This run uses the ASAP7 PDK with modified .lib files. The gates' delay, capacitance and power values were changed, so the results differ from those of the original ASAP7. The other PDK files (.lef, .gds, wire RC) are unchanged.

==> src/rtl/float_sequence_tx.sv <==
// float_sequence_tx: buffers up to DEPTH IEEE-754 single words and replays
// them as one gap-free valid/last frame into the float accumulator.
// The optional build macro FLOAT_SEQ_TX_FILTER_EN makes the buffer reject
// NaN/Inf words and adds a sticky err output.
module float_sequence_tx #(
  parameter int unsigned DEPTH  = 16,
  parameter int unsigned ADDR_W = $clog2(DEPTH)
) (
  input  logic              clk,
  input  logic              rst_n,
  input  logic              wr_en,
  input  logic [31:0]       wr_data,
  input  logic              start,
  output logic [31:0]       m_data,
  output logic              m_valid,
  output logic              m_last,
  output logic              busy,
  output logic              full,
  output logic [ADDR_W:0]   count,
`ifdef FLOAT_SEQ_TX_FILTER_EN
  output logic              err,
`endif
  output logic              wr_drop,
  output logic              done
);

  localparam int unsigned DATA_W = 32;
  localparam int unsigned CNT_W  = ADDR_W + 1;

  typedef enum logic {
    IDLE = 1'b0,
    SEND = 1'b1
  } state_t;

  state_t              state;
  logic [DATA_W-1:0]   mem [DEPTH];
  logic [ADDR_W-1:0]   rd_idx;
  logic [CNT_W-1:0]    frame_len;

  logic                start_ok_c;
  logic                can_store_c;
  logic                bad_word_c;
  logic                wr_accept_c;
  logic [CNT_W-1:0]    count_inc_c;

  // A start with an empty buffer is ignored; a valid start wins over a same-cycle write.
  assign start_ok_c  = (state == IDLE) && start && (count != '0);
  assign can_store_c = (state == IDLE) && !start_ok_c && (count != CNT_W'(DEPTH));
  assign count_inc_c = count + CNT_W'(1);

`ifdef FLOAT_SEQ_TX_FILTER_EN
  // Exponent all-ones marks NaN or +/-Inf, which would poison the running sum.
  assign bad_word_c = (wr_data[30:23] == 8'hFF);
`else
  assign bad_word_c = 1'b0;
`endif

  assign wr_accept_c = wr_en && can_store_c && !bad_word_c;

  // Buffer storage; contents need no reset since count gates every read.
  always_ff @(posedge clk) begin
    if (rst_n && wr_accept_c) begin
      mem[count[ADDR_W-1:0]] <= wr_data;
    end
  end

  // Control FSM with registered stream and status outputs.
  always_ff @(posedge clk) begin
    if (!rst_n) begin
      state     <= IDLE;
      count     <= '0;
      rd_idx    <= '0;
      frame_len <= '0;
      m_data    <= '0;
      m_valid   <= 1'b0;
      m_last    <= 1'b0;
      busy      <= 1'b0;
      full      <= 1'b0;
      wr_drop   <= 1'b0;
      done      <= 1'b0;
`ifdef FLOAT_SEQ_TX_FILTER_EN
      err       <= 1'b0;
`endif
    end else begin
      wr_drop <= 1'b0;
      done    <= 1'b0;
      unique case (state)
        IDLE: begin
          m_data  <= '0;
          m_valid <= 1'b0;
          m_last  <= 1'b0;
          busy    <= 1'b0;
          if (wr_accept_c) begin
            count <= count_inc_c;
            full  <= (count_inc_c == CNT_W'(DEPTH));
          end else if (wr_en) begin
            wr_drop <= 1'b1;
`ifdef FLOAT_SEQ_TX_FILTER_EN
            if (can_store_c && bad_word_c) begin
              err <= 1'b1;
            end
`endif
          end
          if (start_ok_c) begin
            state     <= SEND;
            rd_idx    <= '0;
            frame_len <= count;
          end
        end
        SEND: begin
          if (wr_en) begin
            wr_drop <= 1'b1;
          end
          if (m_last) begin
            // Frame finished last cycle: drop the stream and consume the buffer.
            state   <= IDLE;
            m_data  <= '0;
            m_valid <= 1'b0;
            m_last  <= 1'b0;
            busy    <= 1'b0;
            done    <= 1'b1;
            count   <= '0;
            full    <= 1'b0;
          end else begin
            m_data  <= mem[rd_idx];
            m_valid <= 1'b1;
            m_last  <= ({1'b0, rd_idx} == (frame_len - CNT_W'(1)));
            busy    <= 1'b1;
            rd_idx  <= rd_idx + ADDR_W'(1);
          end
        end
      endcase
    end
  end

endmodule
==> config.mk <==
export PLATFORM = asap7
export DESIGN_NAME = float_sequence_tx
export DESIGN_NICKNAME = d
export VERILOG_FILES = /design/src/rtl/float_sequence_tx.sv
export SDC_FILE = /design/constraint.sdc
export NUM_CORES = 1
export LEC_CHECK = 0
export BUFFER_PORTS_ARGS = -buffer_cell BUFx2_ASAP7_75t_R
export CELL_PAD_IN_SITES_DETAIL_PLACEMENT = 1
export CELL_PAD_IN_SITES_GLOBAL_PLACEMENT = 1
export CORE_MARGIN = 1
export CORE_UTILIZATION = 45
export CORNER = TC
export CTS_CLUSTER_SIZE = 28
export DETAILED_ROUTE_END_ITERATION = 10
export GPL_ROUTABILITY_DRIVEN = 0
export MAX_ROUTING_LAYER = M5
export PLACE_DENSITY = 0.75
export SKIP_LAST_GASP = 1
export SYNTH_ARGS = -nofsm -noshare
export SYNTH_HDL_FRONTEND = slang
export SYNTH_SLANG_ARGS = --single-unit
export TC_NLDM_LIB_FILES = /design/modified/asap7sc7p5t_AO_RVT_TT_nldm_211120.lib /design/modified/asap7sc7p5t_INVBUF_RVT_TT_nldm_220122.lib /design/modified/asap7sc7p5t_OA_RVT_TT_nldm_211120.lib /design/modified/asap7sc7p5t_SIMPLE_RVT_TT_nldm_211120.lib /design/modified/asap7sc7p5t_SEQ_RVT_TT_nldm_220123.lib
export TNS_END_PERCENT = 50
==> constraint.sdc <==
# times in ps, capacitances in fF
create_clock -name clk -period 260 [get_ports clk]
set_input_delay 0 -clock clk [delete_from_list [all_inputs] [get_ports clk]]
set_output_delay 0 -clock clk [all_outputs]
set_load 1 [all_outputs]
==> asap7_excerpts/config.mk <==
# Excerpt of asap7/config.mk
# A value set with ?= is a default, which the design's own settings replace.
export DONT_USE_CELLS          = *x1p*_ASAP7* *xp*_ASAP7*
export DONT_USE_CELLS          += SDF* ICG*
export IO_PLACER_H             ?= M4
export IO_PLACER_V             ?= M5
export PLACE_DENSITY ?= 0.60
export MIN_ROUTING_LAYER       ?= M2
export MIN_CLK_ROUTING_LAYER   ?= M4
export MAX_ROUTING_LAYER       ?= M7
==> asap7_excerpts/tech.lef <==
# Excerpt of asap7/lef/asap7_tech_1x_201209.lef
LAYER M1
  TYPE ROUTING ;
  DIRECTION VERTICAL ;
  PITCH 0.036 ;
  WIDTH 0.018 ;
END M1
LAYER M2
  TYPE ROUTING ;
  DIRECTION HORIZONTAL ;
  WIDTH 0.018 ;
  PITCH 0.045 0.036 ;
END M2
LAYER M3
  TYPE ROUTING ;
  DIRECTION VERTICAL ;
  PITCH 0.036 ;
  WIDTH 0.018 ;
END M3
LAYER M4
  TYPE ROUTING ;
  DIRECTION HORIZONTAL ;
  PITCH 0.048 ;
  WIDTH 0.024 ;
END M4
LAYER M5
  TYPE ROUTING ;
  DIRECTION VERTICAL ;
  PITCH 0.048 ;
  WIDTH 0.024 ;
END M5
LAYER M6
  TYPE ROUTING ;
  DIRECTION HORIZONTAL ;
  PITCH 0.064 ;
  WIDTH 0.032 ;
END M6
LAYER M7
  TYPE ROUTING ;
  DIRECTION VERTICAL ;
  PITCH 0.064 ;
  WIDTH 0.032 ;
  TYPE ROUTING ;
  DIRECTION VERTICAL ;
END M7
# Excerpt of asap7/lef/asap7sc7p5t_28_R_1x_220121a.lef
SITE asap7sc7p5t
  CLASS CORE ;
  SIZE 0.054 BY 0.270 ;
END asap7sc7p5t
==> asap7_excerpts/setRC.tcl <==
# Excerpt of asap7/setRC.tcl
# Resistance in kohm and capacitance in fF, per um of wire. Final timing uses extracted values instead.
set_layer_rc -layer M2 -resistance 4.62311E-02 -capacitance 1.84542E-01
set_layer_rc -layer M3 -resistance 3.63251E-02 -capacitance 1.53955E-01
set_layer_rc -layer M4 -resistance 2.03083E-02 -capacitance 1.89434E-01
set_layer_rc -layer M5 -resistance 1.93005E-02 -capacitance 1.71593E-01
set_layer_rc -layer M6 -resistance 1.18619E-02 -capacitance 1.76146E-01
set_layer_rc -layer M7 -resistance 1.25311E-02 -capacitance 1.47030E-01
set_wire_rc -signal -resistance 3.23151E-02 -capacitance 1.73323E-01
set_wire_rc -clock -resistance 5.13971E-02 -capacitance 1.44549E-01
==> asap7_excerpts/modified/cells.lib <==
/* Modified .lib (not the original ASAP7 values) */
/* An excerpt, not the whole library; the values are the modified ones that the flow read. It holds,
   for a selection of cell families, the type with the most total area after synthesis (run 1). It
   also covers part of the worst setup path after synthesis (run 1). Some of that path's arcs have
   their delay table, with only the index points near the path's slews and loads. Of an arc's
   conditions, only those that set its delay on the path are kept. Further tables are examples, with
   their first few index points only. Units and nominal conditions, the same in each file, are given
   once. Other cells, attributes and tables are omitted. */
/* /design/modified/asap7sc7p5t_AO_RVT_TT_nldm_211120.lib (modified) */
library (asap7sc7p5t_AO_RVT_TT_nldm_211120) {
  delay_model : table_lookup;
  capacitive_load_unit (1,ff);
  leakage_power_unit : "1pW";
  time_unit : "1ps";
  voltage_unit : "1V";
  input_threshold_pct_fall : 50;
  input_threshold_pct_rise : 50;
  nom_voltage : 0.7;
  output_threshold_pct_fall : 50;
  output_threshold_pct_rise : 50;
  slew_lower_threshold_pct_fall : 10;
  slew_lower_threshold_pct_rise : 10;
  slew_upper_threshold_pct_fall : 90;
  slew_upper_threshold_pct_rise : 90;
  lu_table_template (delay_template_7x7_x1) {
    variable_1 : input_net_transition;
    variable_2 : total_output_net_capacitance;
  }
  power_lut_template (power_template_7x7_x1) {
    variable_1 : input_transition_time;
    variable_2 : total_output_net_capacitance;
  }
  cell (AO21x1_ASAP7_75t_R) {
    area : 0.08748;
    leakage_power () {
      value : 122.546;
    }
    pin (Y) {
      direction : output;
      function : "(A1 * A2) + (B)";
      max_capacitance : 46.08;
      timing () {
        related_pin : "B";
        timing_sense : positive_unate;
        timing_type : combinational;
        when : "(!A1 * A2)";
        cell_fall (delay_template_7x7_x1) {
          index_1 ("10, 20");
          index_2 ("0.72, 1.44, 2.88");
          values ( \
            "30.22, 34.4006, 41.6116", \
            "33.7258, 37.8786, 45.1015" \
          );
        }
      }
      internal_power () {
        related_pin : "B";
        when : "(!A1 * !A2)";
        rise_power (power_template_7x7_x1) {
          index_1 ("5, 10, 20");
          index_2 ("0.72, 1.44");
          values ( \
            "0.100061, 0.104075", \
            "0.0959429, 0.0997296", \
            "0.0919076, 0.0950991" \
          );
        }
      }
    }
    pin (A1) {
      direction : input;
      capacitance : 0.411459;
      rise_capacitance : 0.411459;
      fall_capacitance : 0.405134;
    }
    pin (A2) {
      direction : input;
      capacitance : 0.421815;
      rise_capacitance : 0.421815;
      fall_capacitance : 0.421511;
    }
    pin (B) {
      direction : input;
      capacitance : 0.422345;
      rise_capacitance : 0.417737;
      fall_capacitance : 0.422345;
    }
  }
  cell (AOI221x1_ASAP7_75t_R) {
    area : 0.20412;
    pin (Y) {
      direction : output;
      function : "(!A1 * !B1 * !C) + (!A1 * !B2 * !C) + (!A2 * !B1 * !C) + (!A2 * !B2 * !C)";
      max_capacitance : 46.08;
      timing () {
        related_pin : "C";
        timing_sense : negative_unate;
        timing_type : combinational;
        when : "(A1 * !A2 * B1 * !B2)";
        cell_rise (delay_template_7x7_x1) {
          index_1 ("10, 20");
          index_2 ("0.72, 1.44, 2.88");
          values ( \
            "18.9903, 24.8732, 36.4139", \
            "23.1116, 28.9136, 40.2976" \
          );
        }
      }
    }
    pin (A1) {
      direction : input;
      capacitance : 0.652885;
      rise_capacitance : 0.640522;
      fall_capacitance : 0.652885;
    }
    pin (A2) {
      direction : input;
      capacitance : 0.618242;
      rise_capacitance : 0.611822;
      fall_capacitance : 0.618242;
    }
    pin (B1) {
      direction : input;
      capacitance : 0.65265;
      rise_capacitance : 0.643443;
      fall_capacitance : 0.65265;
    }
    pin (B2) {
      direction : input;
      capacitance : 0.622418;
      rise_capacitance : 0.617826;
      fall_capacitance : 0.622418;
    }
    pin (C) {
      direction : input;
      capacitance : 0.643248;
      rise_capacitance : 0.643248;
      fall_capacitance : 0.642703;
    }
  }
}
/* /design/modified/asap7sc7p5t_INVBUF_RVT_TT_nldm_220122.lib (modified) */
library (asap7sc7p5t_INVBUF_RVT_TT_nldm_211120) {
  lu_table_template (delay_template_7x7_x1) {
    variable_1 : input_net_transition;
    variable_2 : total_output_net_capacitance;
  }
  power_lut_template (power_template_7x7_x1) {
    variable_1 : input_transition_time;
    variable_2 : total_output_net_capacitance;
  }
  cell (BUFx2_ASAP7_75t_R) {
    area : 0.0729;
    leakage_power () {
      value : 241.474;
    }
    pin (Y) {
      direction : output;
      function : "A";
      max_capacitance : 92.16;
      internal_power () {
        related_pin : "A";
        rise_power (power_template_7x7_x1) {
          index_1 ("5, 10");
          index_2 ("1.44, 2.88, 5.76");
          values ( \
            "0.165103, 0.172999, 0.180129", \
            "0.161641, 0.168881, 0.176955" \
          );
        }
      }
    }
    pin (A) {
      direction : input;
      capacitance : 0.448794;
      rise_capacitance : 0.448794;
      fall_capacitance : 0.448753;
    }
  }
  cell (BUFx3_ASAP7_75t_R) {
    area : 0.08748;
    pin (Y) {
      direction : output;
      function : "A";
      max_capacitance : 92.16;
      timing () {
        related_pin : "A";
        timing_sense : positive_unate;
        timing_type : combinational;
        cell_rise (delay_template_7x7_x1) {
          index_1 ("5, 10, 20");
          index_2 ("1.44, 2.88");
          values ( \
            "15.796, 18.2753", \
            "17.6212, 20.0882", \
            "21.0113, 23.4537" \
          );
        }
      }
    }
    pin (A) {
      direction : input;
      capacitance : 0.528856;
      rise_capacitance : 0.528856;
      fall_capacitance : 0.528835;
    }
  }
  cell (INVx1_ASAP7_75t_R) {
    area : 0.04374;
    leakage_power () {
      value : 63.9485;
    }
    pin (Y) {
      direction : output;
      function : "!A";
      max_capacitance : 46.08;
      timing () {
        related_pin : "A";
        timing_sense : negative_unate;
        timing_type : combinational;
        cell_rise (delay_template_7x7_x1) {
          index_1 ("5, 10");
          index_2 ("0.72, 1.44, 2.88");
          values ( \
            "6.69994, 9.54601, 15.1082", \
            "8.43838, 11.2674, 16.7935" \
          );
        }
      }
    }
    pin (A) {
      direction : input;
      capacitance : 0.576533;
      rise_capacitance : 0.576533;
      fall_capacitance : 0.576272;
    }
  }
}
/* /design/modified/asap7sc7p5t_OA_RVT_TT_nldm_211120.lib (modified) */
library (asap7sc7p5t_OA_RVT_TT_nldm_211120) {
  lu_table_template (delay_template_7x7_x1) {
    variable_1 : input_net_transition;
    variable_2 : total_output_net_capacitance;
  }
  cell (OA211x2_ASAP7_75t_R) {
    area : 0.11664;
    leakage_power () {
      value : 191.72;
    }
    pin (Y) {
      direction : output;
      function : "(A1 * B * C) + (A2 * B * C)";
      max_capacitance : 92.16;
      timing () {
        related_pin : "C";
        timing_sense : positive_unate;
        timing_type : combinational;
        when : "(A1 * A2 * B)";
        cell_fall (delay_template_7x7_x1) {
          index_1 ("5, 10, 20, 40");
          index_2 ("1.44, 2.88");
          values ( \
            "58.4692, 64.8759", \
            "61.0637, 67.5077", \
            "66.5243, 72.9614", \
            "78.6429, 85.0705" \
          );
        }
      }
    }
    pin (A1) {
      direction : input;
      capacitance : 0.409997;
      rise_capacitance : 0.405823;
      fall_capacitance : 0.409997;
    }
    pin (A2) {
      direction : input;
      capacitance : 0.434203;
      rise_capacitance : 0.433987;
      fall_capacitance : 0.434203;
    }
    pin (B) {
      direction : input;
      capacitance : 0.330802;
      rise_capacitance : 0.330802;
      fall_capacitance : 0.325541;
    }
    pin (C) {
      direction : input;
      capacitance : 0.339741;
      rise_capacitance : 0.339741;
      fall_capacitance : 0.332519;
    }
  }
}
/* /design/modified/asap7sc7p5t_SIMPLE_RVT_TT_nldm_211120.lib (modified) */
library (asap7sc7p5t_SIMPLE_RVT_TT_nldm_211120) {
  lu_table_template (delay_template_7x7_x1) {
    variable_1 : input_net_transition;
    variable_2 : total_output_net_capacitance;
  }
  cell (AND2x2_ASAP7_75t_R) {
    area : 0.08748;
    leakage_power () {
      value : 154.28;
    }
    pin (Y) {
      direction : output;
      function : "(A * B)";
      max_capacitance : 92.16;
      timing () {
        related_pin : "A";
        timing_sense : positive_unate;
        timing_type : combinational;
        cell_rise (delay_template_7x7_x1) {
          index_1 ("5, 10, 20");
          index_2 ("1.44, 2.88, 5.76");
          values ( \
            "20.9951, 24.8666, 31.5929", \
            "22.3038, 26.1636, 32.9159", \
            "24.7981, 28.6513, 35.3863" \
          );
        }
      }
    }
    pin (A) {
      direction : input;
      capacitance : 0.473659;
      rise_capacitance : 0.473659;
      fall_capacitance : 0.460701;
    }
    pin (B) {
      direction : input;
      capacitance : 0.515796;
      rise_capacitance : 0.515504;
      fall_capacitance : 0.515796;
    }
  }
  cell (NAND2x1_ASAP7_75t_R) {
    area : 0.08748;
    leakage_power () {
      value : 175.172;
    }
    pin (Y) {
      direction : output;
      function : "(!A) + (!B)";
      max_capacitance : 46.08;
      timing () {
        related_pin : "A";
        timing_sense : negative_unate;
        timing_type : combinational;
        cell_rise (delay_template_7x7_x1) {
          index_1 ("5, 10");
          index_2 ("0.72, 1.44");
          values ( \
            "11.8299, 15.2091", \
            "13.7854, 17.2756" \
          );
        }
      }
    }
    pin (A) {
      direction : input;
      capacitance : 0.802048;
      rise_capacitance : 0.802048;
      fall_capacitance : 0.772717;
    }
    pin (B) {
      direction : input;
      capacitance : 0.802168;
      rise_capacitance : 0.800963;
      fall_capacitance : 0.802168;
    }
  }
  cell (NOR2x1_ASAP7_75t_R) {
    area : 0.08748;
    leakage_power () {
      value : 166.587;
    }
    pin (Y) {
      direction : output;
      function : "(!A * !B)";
      max_capacitance : 46.08;
      timing () {
        related_pin : "A";
        timing_sense : negative_unate;
        timing_type : combinational;
        cell_rise (delay_template_7x7_x1) {
          index_1 ("5, 10");
          index_2 ("0.72, 1.44");
          values ( \
            "14.1491, 18.4264", \
            "16.4414, 20.7524" \
          );
        }
      }
    }
    pin (A) {
      direction : input;
      capacitance : 1.0314;
      rise_capacitance : 0.992655;
      fall_capacitance : 1.0314;
    }
    pin (B) {
      direction : input;
      capacitance : 1.0477;
      rise_capacitance : 1.0477;
      fall_capacitance : 1.04515;
    }
  }
  cell (OR2x2_ASAP7_75t_R) {
    area : 0.08748;
    leakage_power () {
      value : 222.275;
    }
    pin (Y) {
      direction : output;
      function : "(A) + (B)";
      max_capacitance : 92.16;
      timing () {
        related_pin : "B";
        timing_sense : positive_unate;
        timing_type : combinational;
        cell_fall (delay_template_7x7_x1) {
          index_1 ("5, 10, 20");
          index_2 ("1.44, 2.88");
          values ( \
            "31.6089, 36.3903", \
            "33.4972, 38.2563", \
            "37.9772, 42.7371" \
          );
        }
      }
    }
    pin (A) {
      direction : input;
      capacitance : 0.400306;
      rise_capacitance : 0.391412;
      fall_capacitance : 0.400306;
    }
    pin (B) {
      direction : input;
      capacitance : 0.411404;
      rise_capacitance : 0.411404;
      fall_capacitance : 0.410452;
    }
  }
  cell (XNOR2x2_ASAP7_75t_R) {
    area : 0.16038;
    leakage_power () {
      value : 432.863;
    }
    pin (Y) {
      direction : output;
      function : "(A * B) + (!A * !B)";
      max_capacitance : 92.16;
      timing () {
        related_pin : "A";
        timing_sense : positive_unate;
        timing_type : combinational;
        when : "B";
        cell_rise (delay_template_7x7_x1) {
          index_1 ("5, 10, 20");
          index_2 ("1.44, 2.88, 5.76");
          values ( \
            "29.9411, 34.9941, 43.6717", \
            "31.5197, 36.5721, 45.2514", \
            "34.5936, 39.6292, 48.2762" \
          );
        }
      }
    }
    pin (A) {
      direction : input;
      capacitance : 1.06019;
      rise_capacitance : 1.05555;
      fall_capacitance : 1.06019;
    }
    pin (B) {
      direction : input;
      capacitance : 1.02498;
      rise_capacitance : 1.02498;
      fall_capacitance : 0.910989;
    }
  }
}
/* /design/modified/asap7sc7p5t_SEQ_RVT_TT_nldm_220123.lib (modified) */
library (asap7sc7p5t_SEQ_RVT_TT_nldm_220123) {
  lu_table_template (delay_template_7x7) {
    variable_1 : input_net_transition;
    variable_2 : total_output_net_capacitance;
  }
  power_lut_template (passive_power_template_7x1) {
    variable_1 : input_transition_time;
  }
  cell (DFFHQNx1_ASAP7_75t_R) {
    area : 0.2916;
    leakage_power () {
      value : 367.579;
    }
    pin (QN) {
      direction : output;
      function : "IQN";
      max_capacitance : 46.08;
      timing () {
        related_pin : "CLK";
        timing_sense : non_unate;
        timing_type : rising_edge;
        cell_fall (delay_template_7x7) {
          index_1 ("5, 10");
          index_2 ("0.72, 1.44");
          values ( \
            "44.9425, 50.1228", \
            "46.6639, 51.8428" \
          );
        }
      }
    }
    pin (CLK) {
      direction : input;
      capacitance : 0.346557;
      rise_capacitance : 0.346361;
      fall_capacitance : 0.346557;
      internal_power () {
        when : "(!D * !QN)";
        fall_power (passive_power_template_7x1) {
          index_1 ("5, 10");
          values ( \
            "0.482023, 0.47914" \
          );
        }
      }
    }
    pin (D) {
      direction : input;
      capacitance : 0.40794;
      rise_capacitance : 0.40794;
      fall_capacitance : 0.405665;
    }
    ff (IQN,IQNN) {
      clocked_on : "CLK";
      next_state : "!D";
    }
  }
}
# results with the modified .lib
# After elaboration in Yosys (flattened, before gate mapping)
# Memory sizes are Yosys's and may differ from the RTL's. A register that Yosys moved wholly into a read port is not among the register bits.
# Cells that the tools add are included.
# word_totals
regBits	52
mem_bits_rw	512
memories	1
word_cells	59
# mem_list
memory	words	width	read_ports	rd_clocked_by_memory_dff	wr	line	rtl
mem	16	32	1	1	1	36	logic [DATA_W-1:0] mem [DEPTH];
# op_classes
n_eq_ne	7
n_mux	25
n_addsub	3
bitwise_logic	1
reduce_logical	12
# ops
operator	count
$pmux W32 S2	1
$mux W32	1
$mux W4	4
$mux W1	10
$mux W5	2
$pmux W1 S2	5
$pmux W5 S2	1
$pmux W4 S2	1
$reduce_and A2 Y1	4
$logic_and A1 B1 Y1	6
$ne A2 B2 Y1 const B	3
$add A5 B1 Y5 const B	1
$eq A4 B5 Y1	1
$eq A5 B5 Y1 const B	1
$ne A5 B5 Y1 const B	1
$reduce_bool A5 Y1	1
$sub A5 B1 Y5 const B	1
$add A4 B1 Y4 const B	1
$ne A2 B1 Y1 const B	1
$logic_not A1 Y1	1
$not A1 Y1	1

# Longest topological paths before layout
# Gate-level depths: netlist (run 1).
# depth
ltp_word	10
depth_mapped	9
ltp_nobuf	5

# Worst setup path after synthesis (run 1)
# OpenSTA, ideal clock, no wires.
# synth_path
path_kind	reg2reg
from	reg (tool-made name)
to	reg m_data[12]
n_path_buf	3
arrival_time_ps	284.4
path_stages_with_launch	9
setup_time_ps	13.4
slack_ps	-37.7
required_ps	246.6
cell_sequence	DFFHQNx1 > BUFx6f > BUFx6f > OR2x2 > OA211x2 > AO21x1 > AOI221x1 > AO32x1 > BUFx3
# synth_lines
item	line	rtl
to (signal assigned)	125	m_data <= mem[rd_idx];
to (decl)	14	output logic [31:0] m_data,

# The excerpt's cells in the synthesized netlist (run 1)
# synth_cell_usage
lib_cell	count	area_um2
DFFHQNx1	568	165.629
AO21x1	707	61.848
BUFx2	671	48.916
NOR2x1	486	42.515
AND2x2	218	19.071
NAND2x1	78	6.823
OA211x2	52	6.065
AOI221x1	24	4.899
INVx1	73	3.193
BUFx3	32	2.799
OR2x2	26	2.274
XNOR2x2	4	0.642
types not in the excerpt (23)	287	36.421
all cells	3226	401.096

# Cell delays on the worst setup path before layout (run 1)
# OpenSTA, ideal clock, no wires.
# synth_path_start
path_kind	reg2reg
launch_clk_at_ps	0.0
# synth_path_arcs
lib_cell	arc	edge_in_out	input_slew_ps	fanout	load_cap_fF	arc_delay_ps	t_out_ps
DFFHQNx1	CLK to QN	rise to fall	0.0	1	1.01	45.3	45.3
BUFx6f	A to Y	fall to fall	21.0	9	7.67	25.8	71.1
BUFx6f	A to Y	fall to fall	14.0	10	4.10	20.7	91.8
OR2x2	B to Y	fall to fall	9.7	1	0.33	29.7	121.5
OA211x2	C to Y	fall to fall	10.7	1	0.42	56.9	178.4
AO21x1	B to Y	fall to fall	19.1	1	0.64	33.0	211.3
AOI221x1	C to Y	fall to rise	13.0	1	0.33	17.0	228.4
AO32x1	B1 to Y	rise to rise	23.9	1	0.53	37.7	266.1
BUFx3	A to Y	rise to rise	17.1	1	0.41	18.3	284.4
# synth_capture
arrival_time_ps	284.4
required_ps	246.6
slack_ps	-37.7

# results with the modified .lib
==> results of run 1 <==
registers in the layout, indices dropped and copies added, names as in the netlist, named ones only:
name / flops
count: 5
busy: 1
m_data: 32
m_last: 1
frame_len: 5
done: 1
rd_idx: 4
wr_drop: 1
full: 1
state: 1
mem: 512
critical path: stages, from the launching register on:
cell,delay (ps)
DFFHQNx3,80
BUFx6f,30
BUFx3,20
BUFx4,37
AND2x2,27
AO21x1,31
AO21x1,32
AOI221x1,22
AO32x1,44
logic make-up after synthesis:
kind of cell    after synthesis  share of synthesized area [%]
xor+xnor                      4                          0.160
flops                       568                           41.3
buf+inv                     849                           16.5
compound gates              930                           22.8
simple gates                875                           19.3
cell type report:
| class | count | area (sq um) | area share, % |
|---|---|---|---|
| Clock inverter | 14 | 1.98 | 0.431 |
| Timing Repair inverter | 1 | 0.146 | 0.0317 |
| Clock buffer | 50 | 13.0 | 2.82 |
| Timing Repair Buffer | 620 | 79.5 | 17.3 |
| Tap cell | 276 | 8.05 | 1.75 |
| Multi-Input combinational cell | 1813 | 189 | 40.9 |
| Inverter | 79 | 3.72 | 0.807 |
| Sequential cell | 568 | 166 | 36.0 |
worst min path at each step:
stage | from | cells after the start | endpoint
3_3_place_gp | rst_n | 3 | busy$_SDFF_PN0_
3_5_place_dp | rst_n | 3 | busy$_SDFF_PN0_
4_1_cts | start | 5 | frame_len[4]$_SDFFE_PN0P_
5_1_grt | start | 5 | frame_len[4]$_SDFFE_PN0P_
6_report | start | 5 | frame_len[4]$_SDFFE_PN0P_
2_1_floorplan | wr_data[0] | 2 | mem[11][0]$_DFFE_PP_
synth_stat cells (all sizes together):
| cell type | instances | share of area [%] |
|---|---|---|
| OR4 | 2 | 0.051 |
| AO22 | 1 | 0.033 |
| AND5 | 3 | 0.13 |
| AOI221 | 24 | 1.2 |
| AO21 | 707 | 15 |
| AND3 | 22 | 0.51 |
| INV | 79 | 0.89 |
| OAI21 | 2 | 0.058 |
| AOI22 | 60 | 2.2 |
| NOR3 | 1 | 0.040 |
| AND4 | 17 | 0.44 |
| DFFHQN | 568 | 41 |
| AO32 | 41 | 1.2 |
| AND2 | 221 | 4.9 |
| NOR2 | 487 | 11 |
| AO221 | 1 | 0.036 |
| AOI21 | 9 | 0.26 |
| OA21 | 33 | 0.84 |
| OR2 | 26 | 0.57 |
| NAND2 | 78 | 1.7 |
| XNOR2 | 4 | 0.16 |
| BUF | 770 | 16 |
| OA211 | 52 | 1.5 |
| OR3 | 18 | 0.39 |
what timing repair did:
action                     CTS  global route
cloned                      49            37
pin swaps                   13            47
hold endpoints to repair   526             0
hold buffers               104             0
resized for setup          272           316
setup endpoints to repair  547           562
setup buffers               36            66
power breakdown:
| group | internal (mW) | leakage, nW | total, mW | switching, mW |
|---|---|---|---|---|
| registers | 2.79 | 196 | 3.15 | 0.360 |
| logic | 1.27 | 654 | 2.09 | 0.818 |
| clock network | 1.02 | 37.6 | 1.83 | 0.811 |
per-layer routing:
layer	part of all wire, %	global-route usage, %
M5	2.9	1.58
M7	0	-
M2	36	27.3
M4	10	1.93
M6	0	-
M3	51	24.6
==> results.md, run 1 <==
* Placed cell area at 385 sq um
* Commonest non-fill, non-tap cell in the layout: AO21x1
* Failing checks: negative setup slack
* RSZ-0062 raised after global routing: true
* CTS H-tree lvls at 2
* Num CTS Buffers at 35
* P&R area growth vs syn at 14.8%
* Gr usage total at 14.9%
* Slew headroom at 75.9%
* Static leakage at 888 nW
* Post-DP HPWL at 5830 microns
* First-pass GRT wire length at 14,600 microns
* Share of cells above drive strength 1 at 42.7%
* Most frequent cells in the layout: 707 x AO21x1, 567 x DFFHQNx1, 281 x NOR2x2
* Detailed Route Iter0 Violations at 710
* Clk Tree Root Cell: BUFx8
* Antenna-violating nets left at 0
* Vias in the first global route at 24.6k
* Critical path required time at 336 ps
* WP data arrival at 419 ps
* Die W at 31.9 microns
* Mapped Cells at 3,226
* Worst slew pin tran at 77.0 ps
* Seq cells post-synth at 568
* Final Hold Fails at 0
* Core Area at 885 sq um
* Drt via density at 7.98
* Synth cell types at 35
* Via count at 27.3k
* Sequential cell area fraction in the yosys report at 41.3%
* M4 wire length at 1170 microns
* DRC Markers at 0
* Final Util at 52.0%
* Die Span Y at 31.9 microns
* Cells after DPL at 3,072
* M3 WL at 5650 microns
* F_max at 2920 MHz
* Hold Path Class: input port to flip-flop
* Largest net degree at the start of global routing at 27
* Final instance area at 461 sq um
* Status: finished, violations left
* # rows at 110
* # port buffers at 78
* Setup slack, reg-to-reg at -83 ps
* Clock buffer depth at 3
* CTS tree: done
* # setup viols final at 563
* Reg2Reg Depth at 8
* Crit share post-route at 132%
* Final cell count without fillers at 3,421
* Dpl ws at -72.7 ps
* Antenna Cells at 0
* TNS Setup at -21,038 ps
* Mean Syn Cell Area at 0.124 sq um
* Max_cap viols at 0
* M2 WL at 4030 microns
* Grt total ovfl at 0
* Worst Skew at 9.58 ps
* Total wire length at 11,200 microns
* Filler cells at 5,354
* Max VDD drop at 7120 uV
* Crit end category: flip-flop
* Power Dens Cells at 15,300 nW/um^2
* DRT Pass-1 Iters at 4
* Setup CP Type: flip-flop to flip-flop
* Min cycle time layout at 343 ps
* Final net count at 3,154
* Syn_nets at 3,262
* Worst Hold Slack at 6.77 ps
* Startpoint types: flip-flop
* Mapped cell area at 401 sq um
* Max-slew violations at 0
* Clock sink count at 568
* Synth Warn # at 1
* Reg-to-reg endpoint: m_data[3]$_SDFF_PP0_
* CTS clk-pin slew, worst paths at 15 ps
* IO Pins at 79
* Setup ws final at -82.9 ps
* Setup crit end: m_data[3]$_SDFF_PP0_
* Worst-path fanout max at 12
* Area of the die at 1010 sq um
* Starting Density at 45.3%
* Per-cell routed wire length at 3.27 microns
* Clk Latency, worst-skew pair at 95 ps
* Total Power at 7.07 mW
Note: power is estimated with default switching activity, not from simulation.
==> run 2: changes to the inputs <==
--- a/config.mk
+++ b/config.mk
@@ -15,7 +15,8 @@
 export DETAILED_ROUTE_END_ITERATION = 10
 export GPL_ROUTABILITY_DRIVEN = 0
 export MAX_ROUTING_LAYER = M5
-export PLACE_DENSITY = 0.75
+export PLACE_DENSITY = 0.72
+export SETUP_SLACK_MARGIN = 40.0
 export SKIP_LAST_GASP = 1
 export SYNTH_ARGS = -nofsm -noshare
 export SYNTH_HDL_FRONTEND = slang
==> constraint.sdc (replaced) <==
# times in ps, capacitances in fF
create_clock -name clk -period 369 [get_ports clk]
set_input_delay 0 -clock clk [delete_from_list [all_inputs] [get_ports clk]]
set_output_delay 0 -clock clk [all_outputs]
set_load 1 [all_outputs]
# results with the modified .lib
==> results.md, run 2 (synthesis results as in run 1) <==
* Total wire length at 8770 microns (-21%)
* Detailed Route Iter0 Violations at 504 (-29%)
* M2 WL at 3730 microns (-7.5%)
* Clk Tree Root Cell: BUFx8
* Starting Density at 45.3% (unchanged)
* DRT Pass-1 Iters at 5 (+1)
* Antenna Cells at 0 (unchanged)
* Clock buffer depth at 3 (unchanged)
* Worst slew pin tran at 133 ps (+56.1 ps)
* P&R area growth vs syn at -1.20%
* RSZ-0062 raised after global routing: true
* Reg2Reg Depth at 7 (-1)
* Grt total ovfl at 0 (unchanged)
* Static leakage at 611 nW (-31%)
* Worst Skew at 9.56 ps (-0.0208 ps)
* F_max at 2950 MHz (+1.1%)
* Via count at 24.5k (-10%)
* CTS tree: done
* Max_cap viols at 0 (unchanged)
* Startpoint types: flip-flop
* Power Dens Cells at 11,800 nW/um^2 (-23%)
* First-pass GRT wire length at 13,000 microns (-11%)
* Gr usage total at 13.1% (-1.9 points)
* NetSw at 1.24 mW (-38%)
* Clk Latency, worst-skew pair at 93 ps (-2 ps)
* DRC Markers at 0 (unchanged)
* Final Util at 44.8% (-7.3 points)
* Hold Path Class: input port to flip-flop
* Die W at 31.9 microns (unchanged)
* Core Area at 885 sq um (unchanged)
* Share of cells above drive strength 1 at 27.2% (-15 points)
* IO Pins at 79 (unchanged)
* M4 wire length at 576 microns (-51%)
* # rows at 110 (unchanged)
* M3 WL at 4330 microns (-23%)
* Most frequent cells in the layout: 707 x AO21x1, 562 x DFFHQNx1, 485 x NOR2x1
* WP data arrival at 412 ps (-7 ps)
* Per-cell routed wire length at 2.78 microns (-15%)
* Critical path required time at 442 ps (+105 ps)
* Commonest non-fill, non-tap cell in the layout: AO21x1
* Clock sink count at 568 (unchanged)
* Min cycle time layout at 339 ps (-3.58 ps)
* TNS Setup at 0 ps (+21,038 ps)
* Worst-path fanout max at 13 (+1)
* Num CTS Buffers at 35 (unchanged)
* Max-slew violations at 0 (unchanged)
* Final net count at 2,890 (-8.4%)
* # setup viols final at 0 (-100%)
* Max VDD drop at 5230 uV (-26%)
* Max FFs per register at 512 (unchanged)
* Crit share post-route at 92.0% (-40 points)
* CTS H-tree lvls at 2 (unchanged)
* Area of the die at 1010 sq um (unchanged)
* Die Span Y at 31.9 microns (unchanged)
* Vias in the first global route at 23.3k (-5.4%)
* Power share of the clock group at 27.1% (+1.2 points)
* Seq pwr share at 46.3% (+1.7 points)
* Setup CP Type: flip-flop to flip-flop
* Drt via density at 7.78 (-2.4%)
* Part of the power in combinational logic at 26.7% (-2.8 points)
* Cell depth of the worst min-delay path at 5 (unchanged)
* Largest net degree at the start of global routing at 65 (+140%)
* CTS clk-pin slew, worst paths at 15 ps (about the same)
* # port buffers at 78 (unchanged)
* Crit end category: flip-flop
* Int Pwr at 3.43 mW (-33%)
* Sw Ratio at 26.6% (-1.5 points)
* Post-DP HPWL at 5370 microns (-7.9%)
* Final Hold Fails at 0 (unchanged)
* Antenna-violating nets left at 0 (unchanged)
* Status: complete, no violations
* Slew headroom at 58.4% (-18 points)
run 2: cell types whose count changed in the layout (fill, tap and decap cells not counted), moves of 16 or more:
cell / delta
NOR2x2: -279
NAND2x2: -16
BUFx4: -21
BUFx3: -74
NOR2x1: +279
BUFx6f: -69
BUFx12f: -101
NAND2x1: +16
run 2: critical path, stage by stage (launching register included):
cell	delay, ps
DFFHQNx3	73
BUFx6f	28
BUFx12f	21
OR2x2	34
OA211x2	58
AO21x1	34
AOI221x1	24
AO32x1	44
run 2: stage by stage:
step / setup WS [ps] / instances / instance area [sq um] / hold slack, ps / total power [mW]
3_3_place_gp: 23.6 / 2940 / 367 / 56.2 / 3.31
5_1_grt: 24.0 / 3153 / 396 / 5.96 / 4.81
3_5_place_dp: 19.6 / 2940 / 367 / 56.7 / 3.33
4_1_cts: 26.3 / 3121 / 391 / 1.36 / 4.60
6_report: 29.7 / 3153 / 396 / 7.94 / 4.67
2_1_floorplan: 71.3 / 3226 / 401 / 31.6 / 3.43
run 2: timing repair:
item                                    CTS  global route
hold endpoints to repair                532             0
endpoints found under the setup margin  215           136
pin swaps                                 3            29
cloned                                    1            12
hold buffers                            114             0
gates resized for setup                  31            47
setup buffers                             6            20
run 2: power groups by stage:
stage | Sequential (mW) | Clock [mW] | Combinational, mW
after floorplan | 2.17 | 0 | 1.26
after global placement | 2.20 | 0 | 1.11
after detailed placement | 2.20 | 0 | 1.12
after CTS | 2.16 | 1.27 | 1.17
after global routing | 2.17 | 1.32 | 1.31
final | 2.16 | 1.26 | 1.25
run 2: worst paths after layout:
| kind | slack [ps] | start | end |
|---|---|---|---|
| worst max-delay path | 30 | flip-flop | m_data[13]$_SDFF_PP0_ |
| worst min register to register | 73 | mem[15][30]$_DFFE_PP_ | mem[15][30]$_DFFE_PP_ |
| worst max register to register | 30 | flip-flop | m_data[13]$_SDFF_PP0_ |
| worst min-delay path | 8 | rst_n | flip-flop |
run 2: final cells by class:
type                    instances  area [sq um]
clock buffers                  52          13.3
clock inverters                 8          1.01
well taps                     276          8.05
inverters                      79          3.65
flip-flops and latches        568           166
multi-input cells            1810           170
repair buffers                360          34.7
fillers                      5362           489
run 2: per-layer routing:
metal	vias to the layer above	part of all wire, %	global-route usage [%]
M1	9370	-	-
M2	14100	42	24.7
M3	1000	49	21.1
M4	120	6.6	1.48
M5	0	1.6	1.32
M6	0	0	-
M7	-	0	-
